`config.mk`:
```
export PLATFORM = asap7
export DESIGN_NAME = gpc_trace_mon_flat
export DESIGN_NICKNAME = d
export VERILOG_FILES = /design/src/rtl/gpc_trace_mon_pkg.sv /design/src/rtl/gpc_trace_mon_if.sv /design/src/rtl/gpc_trace_mon_fifo.sv /design/src/rtl/gpc_trace_mon.sv /design/src/flat_wrapper.sv
export SDC_FILE = /design/constraint.sdc
export NUM_CORES = 2
export LEC_CHECK = 0
export ABC_AREA = 1
export BUFFER_PORTS_ARGS = -buffer_cell BUFx2_ASAP7_75t_R
export CAP_MARGIN = 20
export CELL_PAD_IN_SITES_DETAIL_PLACEMENT = 0
export CELL_PAD_IN_SITES_GLOBAL_PLACEMENT = 1
export CORE_ASPECT_RATIO = 1.2
export CORE_MARGIN = 2.5
export CORE_UTILIZATION = 45
export CORNER = TC
export DETAILED_ROUTE_END_ITERATION = 12
export PLACE_DENSITY_LB_ADDON = 0.1
export REMOVE_ABC_BUFFERS = 1
export SLEW_MARGIN = 20
export SYNTH_ARGS = -nofsm -noshare
export SYNTH_HDL_FRONTEND = slang
export SYNTH_SLANG_ARGS = --single-unit
```
`constraint.sdc`:
```
# times in ps, capacitances in fF
create_clock -name QClk -period 460 [get_ports QClk]
set_input_delay 23 -clock QClk [delete_from_list [all_inputs] [get_ports QClk]]
set_output_delay 23 -clock QClk [all_outputs]
set_load 0.5 [all_outputs]
```
`src/rtl/gpc_trace_mon_pkg.sv`:
```
// Shared types and constants for the GPC trace monitor slice.
package gpc_trace_pkg;

   typedef enum logic [1:0] {
      ARMED     = 2'd0,
      TRIGGERED = 2'd1,
      FROZEN    = 2'd2
   } trig_state_t;

   // Bit positions inside the entry kind field
   localparam int KIND_REG_WR  = 0;
   localparam int KIND_MEM_RD  = 1;
   localparam int KIND_MEM_WR  = 2;
   localparam int KIND_SHRD_WR = 3;

   // Error vector layout: external pulses first, then the two internal checks
   localparam int ERR_EXT_W      = 4;
   localparam int ERR_ILL_REG    = ERR_EXT_W;
   localparam int ERR_BAD_THREAD = ERR_EXT_W + 1;

   localparam int ENTRY_TS_W  = 16;
   localparam int ENTRY_TID_W = 2;

   localparam logic [31:0] SHRD_LO_DEF = 32'h00400F00;
   localparam logic [31:0] SHRD_HI_DEF = 32'h00400FFF;

   typedef struct packed {
      logic [ENTRY_TS_W-1:0]  ts;
      logic [ENTRY_TID_W-1:0] tid;
      logic [3:0]             kind;
      logic [4:0]             regPtr;
      logic [31:0]            addr;
      logic [31:0]            memData;
      logic [31:0]            regData;
   } trc_entry_t;

   localparam int ENTRY_W = $bits(trc_entry_t);

endpackage

```
`src/rtl/gpc_trace_mon_if.sv`:
```
// Core-side Q104H tap plus the valid/ready trace drain port.
interface gpc_trace_mon_if
   import gpc_trace_pkg::*;
#(
   parameter int NUM_THREADS = 4,
   parameter int ERR_W       = 4
);

   logic [NUM_THREADS-1:0] ThreadQ104H;
   logic                   CtrlRegWrQ104H;
   logic [4:0]             RegWrPtrQ104H;
   logic [31:0]            RegWrDataQ104H;
   logic                   CtrlMemRdQ104H;
   logic                   CtrlMemWrQ104H;
   logic [31:0]            MemAdrsQ104H;
   logic [31:0]            MemDataQ104H;
   logic [ERR_W-1:0]       ErrInQ104H;
   logic                   TrcValid;
   logic                   TrcReady;
   trc_entry_t             TrcEntry;

   // The monitor observes the core and sources trace entries
   modport master (
      input  ThreadQ104H, CtrlRegWrQ104H, RegWrPtrQ104H, RegWrDataQ104H,
      input  CtrlMemRdQ104H, CtrlMemWrQ104H, MemAdrsQ104H, MemDataQ104H,
      input  ErrInQ104H, TrcReady,
      output TrcValid, TrcEntry
   );

   // The core drives the tap and a consumer drains entries
   modport slave (
      output ThreadQ104H, CtrlRegWrQ104H, RegWrPtrQ104H, RegWrDataQ104H,
      output CtrlMemRdQ104H, CtrlMemWrQ104H, MemAdrsQ104H, MemDataQ104H,
      output ErrInQ104H, TrcReady,
      input  TrcValid, TrcEntry
   );

endinterface

```
`src/rtl/gpc_trace_mon_fifo.sv`:
```
// Synchronous FIFO with wrap-bit pointers; head reads as zero while empty.
module gpc_trace_fifo #(
   parameter int DEPTH = 16,
   parameter int WIDTH = 8
)(
   input  logic             clk,
   input  logic             rstN,
   input  logic             flush,
   input  logic             push,
   input  logic             pop,
   input  logic [WIDTH-1:0] wrData,
   output logic [WIDTH-1:0] rdData,
   output logic             full,
   output logic             empty
);

   localparam int AW = $clog2(DEPTH);

   logic [AW:0]      wrPtr, rdPtr;
   logic [WIDTH-1:0] mem [DEPTH];
   logic             doPush, doPop;

   assign empty  = (wrPtr == rdPtr);
   assign full   = (wrPtr[AW] != rdPtr[AW]) && (wrPtr[AW-1:0] == rdPtr[AW-1:0]);
   assign doPop  = pop && !empty;
   assign doPush = push && (!full || doPop);
   assign rdData = empty ? '0 : mem[rdPtr[AW-1:0]];

   // Pointer bookkeeping; flush behaves like reset for occupancy
   always_ff @(posedge clk) begin
      if (!rstN || flush) begin
         wrPtr <= '0;
         rdPtr <= '0;
      end else begin
         if (doPush) wrPtr <= wrPtr + 1'b1;
         if (doPop)  rdPtr <= rdPtr + 1'b1;
      end
   end

   // Storage write; contents need no reset because empty masks the head
   always_ff @(posedge clk) begin
      if (doPush) mem[wrPtr[AW-1:0]] <= wrData;
   end

endmodule

```
`src/rtl/gpc_trace_mon.sv`:
```
// Per-cycle trace and assertion monitor for the N-thread GPC core.
module gpc_trace_mon
   import gpc_trace_pkg::*;
#(
   parameter int               NUM_THREADS = 4,
   parameter int               TID_W       = $clog2(NUM_THREADS),
   parameter int               FIFO_DEPTH  = 16,
   parameter int               TS_W        = 16,
   parameter int               NUM_REGS    = 16,
   parameter int               ERR_W       = 4,
   parameter logic [ERR_W+1:0] FATAL_MASK  = 'b0110,
   parameter int               POST_TRIG   = 4,
   parameter logic [31:0]      SHRD_LO     = SHRD_LO_DEF,
   parameter logic [31:0]      SHRD_HI     = SHRD_HI_DEF
)(
   input  logic                   QClk,
   input  logic                   RstQnnnL,
   gpc_trace_mon_if.master        trc,
   input  logic [NUM_THREADS-1:0] ThreadEnMask,
   input  logic                   ClearQ,
   output logic [15:0]            DropCnt,
   output logic [ERR_W+1:0]       ErrSticky,
   output logic [TS_W-1:0]        FirstErrTs,
   output logic [TID_W-1:0]       FirstErrTid,
   output logic [1:0]             TrigState,
   output logic                   HaltReq
);

   trig_state_t      state;
   logic [15:0]      postCnt;
   logic [TS_W-1:0]  ts;
   logic [TID_W-1:0] tidRaw, tidNow;
   logic             oneHot, illReg, hasEvent;
   logic [3:0]       kindNow;
   logic [ERR_W+1:0] errNow;
   logic             pushReq, pushAcc, dropNow, popNow;
   logic             fifoFull, fifoEmpty;
   trc_entry_t       newEntry;

   assign TrigState   = state;
   assign trc.TrcValid = !fifoEmpty;
   assign popNow      = trc.TrcValid && trc.TrcReady;

   // Decode thread, classify the event, collect this cycle's errors and decide push/drop
   always_comb begin
      tidRaw = '0;
      for (int i = 0; i < NUM_THREADS; i++) begin
         if (trc.ThreadQ104H[i]) tidRaw = TID_W'(i);
      end
      oneHot = ($countones(trc.ThreadQ104H) == 1);
      tidNow = oneHot ? tidRaw : '0;

      kindNow = '0;
      kindNow[KIND_REG_WR]  = trc.CtrlRegWrQ104H && (trc.RegWrPtrQ104H != 5'd0);
      kindNow[KIND_MEM_RD]  = trc.CtrlMemRdQ104H;
      kindNow[KIND_MEM_WR]  = trc.CtrlMemWrQ104H;
      kindNow[KIND_SHRD_WR] = trc.CtrlMemWrQ104H && (trc.MemAdrsQ104H >= SHRD_LO)
                              && (trc.MemAdrsQ104H < SHRD_HI);
      hasEvent = |kindNow;

      illReg = trc.CtrlRegWrQ104H && (32'(trc.RegWrPtrQ104H) >= NUM_REGS);
      errNow = {!oneHot && hasEvent, illReg, trc.ErrInQ104H};

      pushReq = hasEvent && ThreadEnMask[tidNow] && !ClearQ && (state != FROZEN);
      pushAcc = pushReq && (!fifoFull || popNow);
      dropNow = pushReq && fifoFull && !popNow;

      newEntry = '{ts: ts, tid: tidNow, kind: kindNow, regPtr: trc.RegWrPtrQ104H,
                   addr: trc.MemAdrsQ104H, memData: trc.MemDataQ104H,
                   regData: trc.RegWrDataQ104H};
   end

   gpc_trace_fifo #(
      .DEPTH (FIFO_DEPTH),
      .WIDTH (ENTRY_W)
   ) traceFifo (
      .clk    (QClk),
      .rstN   (RstQnnnL),
      .flush  (ClearQ),
      .push   (pushAcc),
      .pop    (popNow),
      .wrData (newEntry),
      .rdData (trc.TrcEntry),
      .full   (fifoFull),
      .empty  (fifoEmpty)
   );

   // Free-running timestamp; only reset restarts it, ClearQ does not
   always_ff @(posedge QClk) begin
      if (!RstQnnnL) ts <= '0;
      else           ts <= ts + TS_W'(1);
   end

   // Drop counter, sticky errors and first-error capture
   always_ff @(posedge QClk) begin
      if (!RstQnnnL || ClearQ) begin
         DropCnt     <= '0;
         ErrSticky   <= '0;
         FirstErrTs  <= '0;
         FirstErrTid <= '0;
      end else begin
         if (dropNow && (DropCnt != 16'hFFFF)) DropCnt <= DropCnt + 16'd1;
         ErrSticky <= ErrSticky | errNow;
         if ((ErrSticky == '0) && (errNow != '0)) begin
            FirstErrTs  <= ts;
            FirstErrTid <= tidNow;
         end
      end
   end

   // Trigger FSM: count accepted pushes after a fatal error, then freeze capture
   always_ff @(posedge QClk) begin
      if (!RstQnnnL || ClearQ) begin
         state   <= ARMED;
         postCnt <= '0;
         HaltReq <= 1'b0;
      end else begin
         case (state)
            ARMED: begin
               if (|(errNow & FATAL_MASK)) begin
                  state   <= TRIGGERED;
                  postCnt <= 16'(POST_TRIG);
               end
            end
            TRIGGERED: begin
               if (postCnt == 16'd0) begin
                  state   <= FROZEN;
                  HaltReq <= 1'b1;
               end else if (pushAcc) begin
                  postCnt <= postCnt - 16'd1;
                  if (postCnt == 16'd1) begin
                     state   <= FROZEN;
                     HaltReq <= 1'b1;
                  end
               end
            end
            FROZEN: HaltReq <= 1'b1;
            default: begin
               state   <= ARMED;
               HaltReq <= 1'b0;
            end
         endcase
      end
   end

endmodule

```
`src/flat_wrapper.sv`:
```
// flat-port wrapper written by rule: the top's interface ports become plain ports
module gpc_trace_mon_flat import gpc_trace_pkg::*;
#(
   parameter int               NUM_THREADS = 4,
   parameter int               TID_W       = $clog2(NUM_THREADS),
   parameter int               FIFO_DEPTH  = 16,
   parameter int               TS_W        = 16,
   parameter int               NUM_REGS    = 16,
   parameter int               ERR_W       = 4,
   parameter logic [ERR_W+1:0] FATAL_MASK  = 'b0110,
   parameter int               POST_TRIG   = 4,
   parameter logic [31:0]      SHRD_LO     = SHRD_LO_DEF,
   parameter logic [31:0]      SHRD_HI     = SHRD_HI_DEF
)
  (QClk, RstQnnnL, ThreadEnMask, ClearQ, DropCnt, ErrSticky, FirstErrTs, FirstErrTid, TrigState, HaltReq, trc_ThreadQ104H, trc_CtrlRegWrQ104H, trc_RegWrPtrQ104H, trc_RegWrDataQ104H, trc_CtrlMemRdQ104H, trc_CtrlMemWrQ104H, trc_MemAdrsQ104H, trc_MemDataQ104H, trc_ErrInQ104H, trc_TrcReady, trc_TrcValid, trc_TrcEntry);
  gpc_trace_mon_if #(.NUM_THREADS(NUM_THREADS), .ERR_W(ERR_W)) trc_i ();
  input  logic QClk;
  input  logic RstQnnnL;
  input  logic [NUM_THREADS-1:0] ThreadEnMask;
  input  logic ClearQ;
  output logic [15:0] DropCnt;
  output logic [ERR_W+1:0] ErrSticky;
  output logic [TS_W-1:0] FirstErrTs;
  output logic [TID_W-1:0] FirstErrTid;
  output logic [1:0] TrigState;
  output logic HaltReq;
  input wire logic [$bits(trc_i.ThreadQ104H)-1:0] trc_ThreadQ104H;
  input wire logic [$bits(trc_i.CtrlRegWrQ104H)-1:0] trc_CtrlRegWrQ104H;
  input wire logic [$bits(trc_i.RegWrPtrQ104H)-1:0] trc_RegWrPtrQ104H;
  input wire logic [$bits(trc_i.RegWrDataQ104H)-1:0] trc_RegWrDataQ104H;
  input wire logic [$bits(trc_i.CtrlMemRdQ104H)-1:0] trc_CtrlMemRdQ104H;
  input wire logic [$bits(trc_i.CtrlMemWrQ104H)-1:0] trc_CtrlMemWrQ104H;
  input wire logic [$bits(trc_i.MemAdrsQ104H)-1:0] trc_MemAdrsQ104H;
  input wire logic [$bits(trc_i.MemDataQ104H)-1:0] trc_MemDataQ104H;
  input wire logic [$bits(trc_i.ErrInQ104H)-1:0] trc_ErrInQ104H;
  input wire logic [$bits(trc_i.TrcReady)-1:0] trc_TrcReady;
  output wire logic [$bits(trc_i.TrcValid)-1:0] trc_TrcValid;
  output wire logic [$bits(trc_i.TrcEntry)-1:0] trc_TrcEntry;
  assign trc_i.ThreadQ104H = trc_ThreadQ104H;
  assign trc_i.CtrlRegWrQ104H = trc_CtrlRegWrQ104H;
  assign trc_i.RegWrPtrQ104H = trc_RegWrPtrQ104H;
  assign trc_i.RegWrDataQ104H = trc_RegWrDataQ104H;
  assign trc_i.CtrlMemRdQ104H = trc_CtrlMemRdQ104H;
  assign trc_i.CtrlMemWrQ104H = trc_CtrlMemWrQ104H;
  assign trc_i.MemAdrsQ104H = trc_MemAdrsQ104H;
  assign trc_i.MemDataQ104H = trc_MemDataQ104H;
  assign trc_i.ErrInQ104H = trc_ErrInQ104H;
  assign trc_i.TrcReady = trc_TrcReady;
  assign trc_TrcValid = trc_i.TrcValid;
  assign trc_TrcEntry = trc_i.TrcEntry;
  gpc_trace_mon #(.NUM_THREADS(NUM_THREADS), .TID_W(TID_W), .FIFO_DEPTH(FIFO_DEPTH), .TS_W(TS_W), .NUM_REGS(NUM_REGS), .ERR_W(ERR_W), .FATAL_MASK(FATAL_MASK), .POST_TRIG(POST_TRIG), .SHRD_LO(SHRD_LO), .SHRD_HI(SHRD_HI)) u_core (.QClk(QClk), .RstQnnnL(RstQnnnL), .trc(trc_i), .ThreadEnMask(ThreadEnMask), .ClearQ(ClearQ), .DropCnt(DropCnt), .ErrSticky(ErrSticky), .FirstErrTs(FirstErrTs), .FirstErrTid(FirstErrTid), .TrigState(TrigState), .HaltReq(HaltReq));
endmodule
```
* Word level (Yosys, flattened, before mapping)
Memory sizes are Yosys's and may differ from the RTL's. A register that Yosys moved wholly into a read port is not among the register bits.
Index checks and enable logic that the tools add are counted.
** Operators by class
- Bitwise logic cells :: 3
- Multipliers :: 0
- Shifts and indexed selects :: 0
- Div/mod/pow operators :: 0
- Reduce and logical (&&, ||, !) cells :: 37
- $add $sub $neg :: 8
- Order comparisons :: 4
- Muxes and demuxes :: 24
- Eq/ne operators :: 14
** Operators by type and width (count)
- 2-to-1 mux 123 bit :: 1
- 2-to-1 mux 16 bit :: 3
- adder 16 x 1 -> 16 bit, second input constant :: 2
- adder 32 bit :: 1
- == test 32 x 2 -> 1 bit, second input constant :: 1
- greater-or-equal comparator 32 x 23 -> 1 bit, second input constant :: 1
- less-than comparator 32 x 23 -> 1 bit, second input constant :: 1
- one-hot mux 16 bit (2 select lines) :: 1
- logical AND 1 bit :: 17
- == test 16 x 1 -> 1 bit, second input constant :: 1
- logical NOT 16 bit :: 1
- inequality test 16 bit, second input constant :: 1
- subtractor 16 x 1 -> 16 bit, second input constant :: 1
- 2-to-1 mux 2 bit :: 7
- adder 5 x 1 -> 5 bit, second input constant :: 2
- 2-to-1 mux 4 bit :: 2
- AND reduction 4 bit :: 2
- 2-to-1 mux 1 bit :: 7
- logical NOT 1 bit :: 6
- logical NOT 6 bit :: 1
- inequality test 2 bit, second input constant :: 3
- bitwise OR 6 bit :: 1
- one-hot mux 2 bit (3 select lines) :: 1
- nonzero test 6 bit :: 1
- 21 further kinds :: 25
** Storage, ports and cells
- RAM bits :: 1968
- Input port bits :: 120
- Logic and storage cells :: 101
- Bits in latches :: 0
- Output and inout bits :: 167
- Register bits :: 85
- Bits in read-only memories :: 0
- Memories :: 1
** Memories
- u_core.traceFifo.mem :: depth 16, width 123, read ports 1, clocked after Yosys merged registers in 1, wr ports 1, line gpc_trace_mon_fifo.sv:20 : logic [WIDTH-1:0] mem [DEPTH];

* Depth between registers and ports, before layout
- Depth in word-level cells :: 13
- Mapped depth :: 14
- Depth with buffers taken out :: 11

* By module
Synthesis repeated with hierarchy kept, for this count alone.
** Second synthesis, totals
- Cell total of the unflattened synthesis :: 14551
- Area total of the unflattened synthesis :: 1789.622 um^2
** Modules (own cells, without submodules)
- gpc_trace_fifo :: seq. area each 577.951 um^2, cells an instance 14018, area an instance 1725.383 um^2, instances 1
- gpc_trace_mon :: seq. area each 21.870 um^2, cells an instance 533, area an instance 64.239 um^2, instances 1

* Worst setup path before layout
OpenSTA, ideal clock, no wires.
- Path kind :: register to register
- Start point :: register u_core.traceFifo.wrPtr[2]
- End point :: register u_core.DropCnt[10]
- Data required time :: 438.5 ps
- Buffers on the path :: 5
- Clock period less this slack :: 369.2 ps
- Stages on the path, launching flop included :: 13
- Setup time :: 21.5 ps
- Arrival time :: 347.7 ps
- Slack :: 90.8 ps
- Path through :: DFFHQNx1 > BUFx2 > XNOR2x2 > NAND2x1 > OR4x1 > BUFx2 > BUFx4f > INVx1 > AND3x1 > BUFx2 > BUFx4f > NAND3x1 > AOI21x1
** On the way
- Word-level cells in the longest chain between the ends :: 6
- Elaborated cells between the ends (all ways) :: 9
- Classes of those cells :: eq/ne: 2; reduce/logical: 7
** RTL lines
- start: declaration :: line gpc_trace_mon_fifo.sv:19 : logic [AW:0] wrPtr, rdPtr;
- start signal: assignment :: line gpc_trace_mon_fifo.sv:35 : if (doPush) wrPtr <= wrPtr + 1'b1;
- == test 5 bit :: line gpc_trace_mon_fifo.sv:23 : assign empty = (wrPtr == rdPtr);
- logical NOT 1 bit :: line gpc_trace_mon.sv:41 : assign trc.TrcValid = !fifoEmpty;
- logical AND 1 bit :: line gpc_trace_mon.sv:42 : assign popNow = trc.TrcValid && trc.TrcReady;
- logical NOT 1 bit :: line gpc_trace_mon.sv:66 : dropNow = pushReq && fifoFull && !popNow;
- logical AND 1 bit * :: line gpc_trace_mon.sv:66
- logical AND 1 bit * :: line gpc_trace_mon.sv:102 : if (dropNow && (DropCnt != 16'hFFFF)) DropCnt <= DropCnt + 16'd1;
- end signal: assignment :: line gpc_trace_mon.sv:102
- end: declaration :: line gpc_trace_mon.sv:21 : output logic [15:0] DropCnt,
Every way passes the cells marked *; elsewhere a longest branch is shown, timed or not.
A chain may end at the register's enable or synchronous reset.

==> metrics.md <==
| Metric | Value |
|---|---|
| Root buf cell | BUFx16f |
| Fmax | 1970 MHz |
| Synth Register Bits | 2057 |
| Via count | 114000 |
| # IOs | 287 |
| Core ar. | 3350 um^2 |
| M3 WL | 22100 um |
| DP Wirelength | 26000 um |
| WL M4 | 4260 um |
| R2r worst-path depth | 10 |
| Final antenna diode count | 0 |
| Failing checks | setup timing |
| Crit share post-route | 110% |
| Row Count | 234 |
| Power Density | 7470 nW/um^2 |
| CP Capture Type | primary output |
| Outcome | finished with violations |
| Crit-path max cell delay | 74 ps |
| Initial Util | 45.4% |
| Total CTS buffers | 118 |
| VDD IR max | 0.00469 V |
| Clk_skew | 13.0 ps |
| R2R Path End | u_core.traceFifo.mem[2][13] |
| Drc violations | 0 |
| Top FF cell, synth | DFFHQNx1 |
| Grt ovf | 0 |
| Critical Path RT | 437 ps |
| # fillers | 17400 |
| Worst R2R Setup Slack | -1 ps |
| Worst Tran Pin Value | 264 ps |
| CTS H-Tree Depth | 3 |
| Most frequent cells after synthesis | OAI21x1, AO21x1, DFFHQNx1, INVx1, BUFx2 |
| Clock-pin slew on the worst setup and hold paths | 17 ps |
| Hold Violations, Final | 0 |
| RSZ-0062 raised after global routing | yes |
| Final ANT Viol Nets | 0 |
| YS warnings | 1 |
| Max_slew headroom | 17.4% |
| Crit-path leading delay family | buffers and inverters |
| Vias in the first global route | 100000 |
| Endpoint, Worst Hold | u_core.traceFifo.mem[2][95] |
| Netlist Area Pre-Place | 1520 um^2 |
| Area contributors post-synth | DFFHQNx1, OAI21x1, AO21x1, INVx1, BUFx2 |
| Count leader, synth | OAI21x1 |
| Ys async rst share | 0% |
| Area Overhead vs Synth | 12.2% |
| Worst hold path stage count | 8 |
| CTS tree | built |
| Critical path class | register to primary output |
| Fin crit period | 508 ps |
| Die W | 58.0 um |
| Area leader, netlist | DFFHQNx1 |
| M2 WL | 17100 um |
| Post-DR wirelength/cell | 3.21 um |
| Yosys top cell area share | 39.5% |
| GR Util All Layers | 12.6% |
| Setup crit start kind | register |
| Avg Cell Area, Syn | 0.125 um^2 |
| Worst setup margin | -48.1 ps |
| Slowest cell on crit path | DFFHQNx3 |
| Hold Path Class | input pin to register |
| WHS | 27.0 ps |
| Crit path top cell by count | AO21x1 |
| Top sig layer | M5 |
| Clock Latency Late Sink | 129 ps |
| Total clock sinks | 2057 |
| Leak | 1860 nW |
| Ratio of cells with drive above 1 in the final layout | 18.0% |
| Cell variety after synth | 33 |
| Max-cap violations | 0 |
| TNS Setup | -3365 ps |
| CP Buf/Inv Count | 5 |
| Pre-CTS WS | 13.9 ps |
| Die H | 68.6 um |
| Final wirelength | 44000 um |
| Drt first-iter violations | 1546 |
| Mapped Cells | 12200 |
| Sequential share of the synthesized area | 39.5% |
| Die ar. | 3980 um^2 |
| Crit-path cells | BUFx12f > CKINVDCx16 > BUFx12f > BUFx6f > AO21x1 > AO21x1 > AO21x1 > AO21x1 > AOI21x1 > BUFx3 |
| # setup viols final | 127 |
| R2r startpoint | u_core.traceFifo.wrPtr[0] |
| Hold wc startpoint | trc_MemAdrsQ104H[31] |
| Global-route wire length before repair | 62600 um |
| GP Congestion | 0.563 |
| I/O Buffers | 286 |
| DR pass1 iterations | 4 |
| Largest net degree at the start of global routing | 86 |
| Nets | 13100 |
| DR vias/cell | 8.29 |
| CTS max path bufs | 4 |
| Crit Path Max Fanout | 17 |
| Slew Viols, Final | 0 |
| CP Data Arrival Time | 485 ps |
-- through the flow --
step                      utilization [%]  cells  power, mW  instance area (um^2)
after global routing                 50.9  13700       13.0                  1700
after floorplan                         -  11000       7.60                  1420
final                                50.9  13700       12.7                  1700
after global placement               45.7  12500       7.68                  1530
after CTS                            50.3  13600       12.7                  1680
after detailed placement             45.7  12500       7.70                  1530
-- report_power, final --
part	leakage [nW]	switching [mW]	internal (mW)
registers	453	0.285	5.98
clock network	102	2.00	3.00
logic	1310	0.748	0.702
-- flip-flops by register name, summed over array words and instances (netlist names), 2 cells and up, named ones only --
signal                  cells
u_core.traceFifo.wrPtr      5
u_core.TrigState            2
u_core.FirstErrTid          2
u_core.traceFifo.rdPtr      5
u_core.postCnt             16
u_core.ts                  16
u_core.DropCnt             16
u_core.FirstErrTs          16
u_core.ErrSticky            6
u_core.traceFifo.mem     1968
-- cell usage in the layout (no fill, tap or decap), drive strengths merged --
cell / count
NAND2: 574
OR5: 1
CKINVDC: 4
XNOR2: 6
AO21: 2574
OAI21: 3501
OR4: 7
DFFHQN: 2057
AND5: 1
AOI21: 182
XOR2: 18
OR3: 4
BUF: 2033
OA21: 141
AND4: 10
OR2: 3
NAND3: 21
INV: 1740
AND2: 49
AO221: 15
NOR2: 52
AO31: 1
AND3: 38
-- worst register-to-register path, stage by stage (launching register included) --
cell and delay, ps:
DFFHQNx2 69, XNOR2x2 35, NAND2x1 13, OR4x1 41
BUFx6f 29, NAND3x2 30, NOR2x1 31, BUFx10 35
BUFx3 136, NAND2x1 20, OAI21x1 13
-- routing by layer --
layer  GRT usage (%)  vias up
M1                 -    41800
M2              30.1    65600
M3              26.7     6121
M4              2.60      455
M5              1.25        0
M6                 0        0
M7                 0        -
-- worst max path at each step --
| stage | from | end | slack (ps) | cells past startpoint |
|---|---|---|---|---|
| 4_1_cts | register | trc_TrcEntry[60] | -51 | 10 |
| 3_3_place_gp | trc_ThreadQ104H[1] | u_core.traceFifo.mem[12][120] | 36 | 11 |
| 5_1_grt | register | trc_TrcEntry[94] | -65 | 10 |
| 6_report | register | trc_TrcEntry[94] | -48 | 10 |
| 2_1_floorplan | register | trc_TrcEntry[107] | -12503 | 6 |
| 3_5_place_dp | trc_ThreadQ104H[1] | u_core.traceFifo.mem[2][19] | 14 | 14 |
-- logic make-up (layout without fill, tap and decap cells) --
logic type | after synthesis | in the layout | synth area share, %
xor gates and xnor gates | 24 | 24 | 0.255
and+or+nand+nor | 760 | 760 | 4.60
DFF | 2057 | 2057 | 39.5
buffers and inverters | 2910 | 3777 | 11.4
AOI/OAI and AO/OA | 6414 | 6414 | 44.2
-- timing repair --
action,CTS,global route
setup buffers,47,51
pin swaps,118,151
gates resized for setup,408,218
endpoints found under the hold margin,1788,0
setup endpoints to repair,123,146
hold buffers,813,0
gates cloned,59,46
-- area by class of cell --
type	instances	area (um^2)	share of cell area (%)
Inverter	1706	75.8	4.45
Clock buffer	179	61.5	3.61
Timing Repair Buffer	1854	195	11.5
Clock inverter	34	3.32	0.195
Multi-Input combinational cell	7198	746	43.8
Timing Repair inverter	4	0.379	0.0223
Sequential cell	2057	600	35.2
Tap cell	704	20.5	1.21
(Power assumes the default switching activity.)
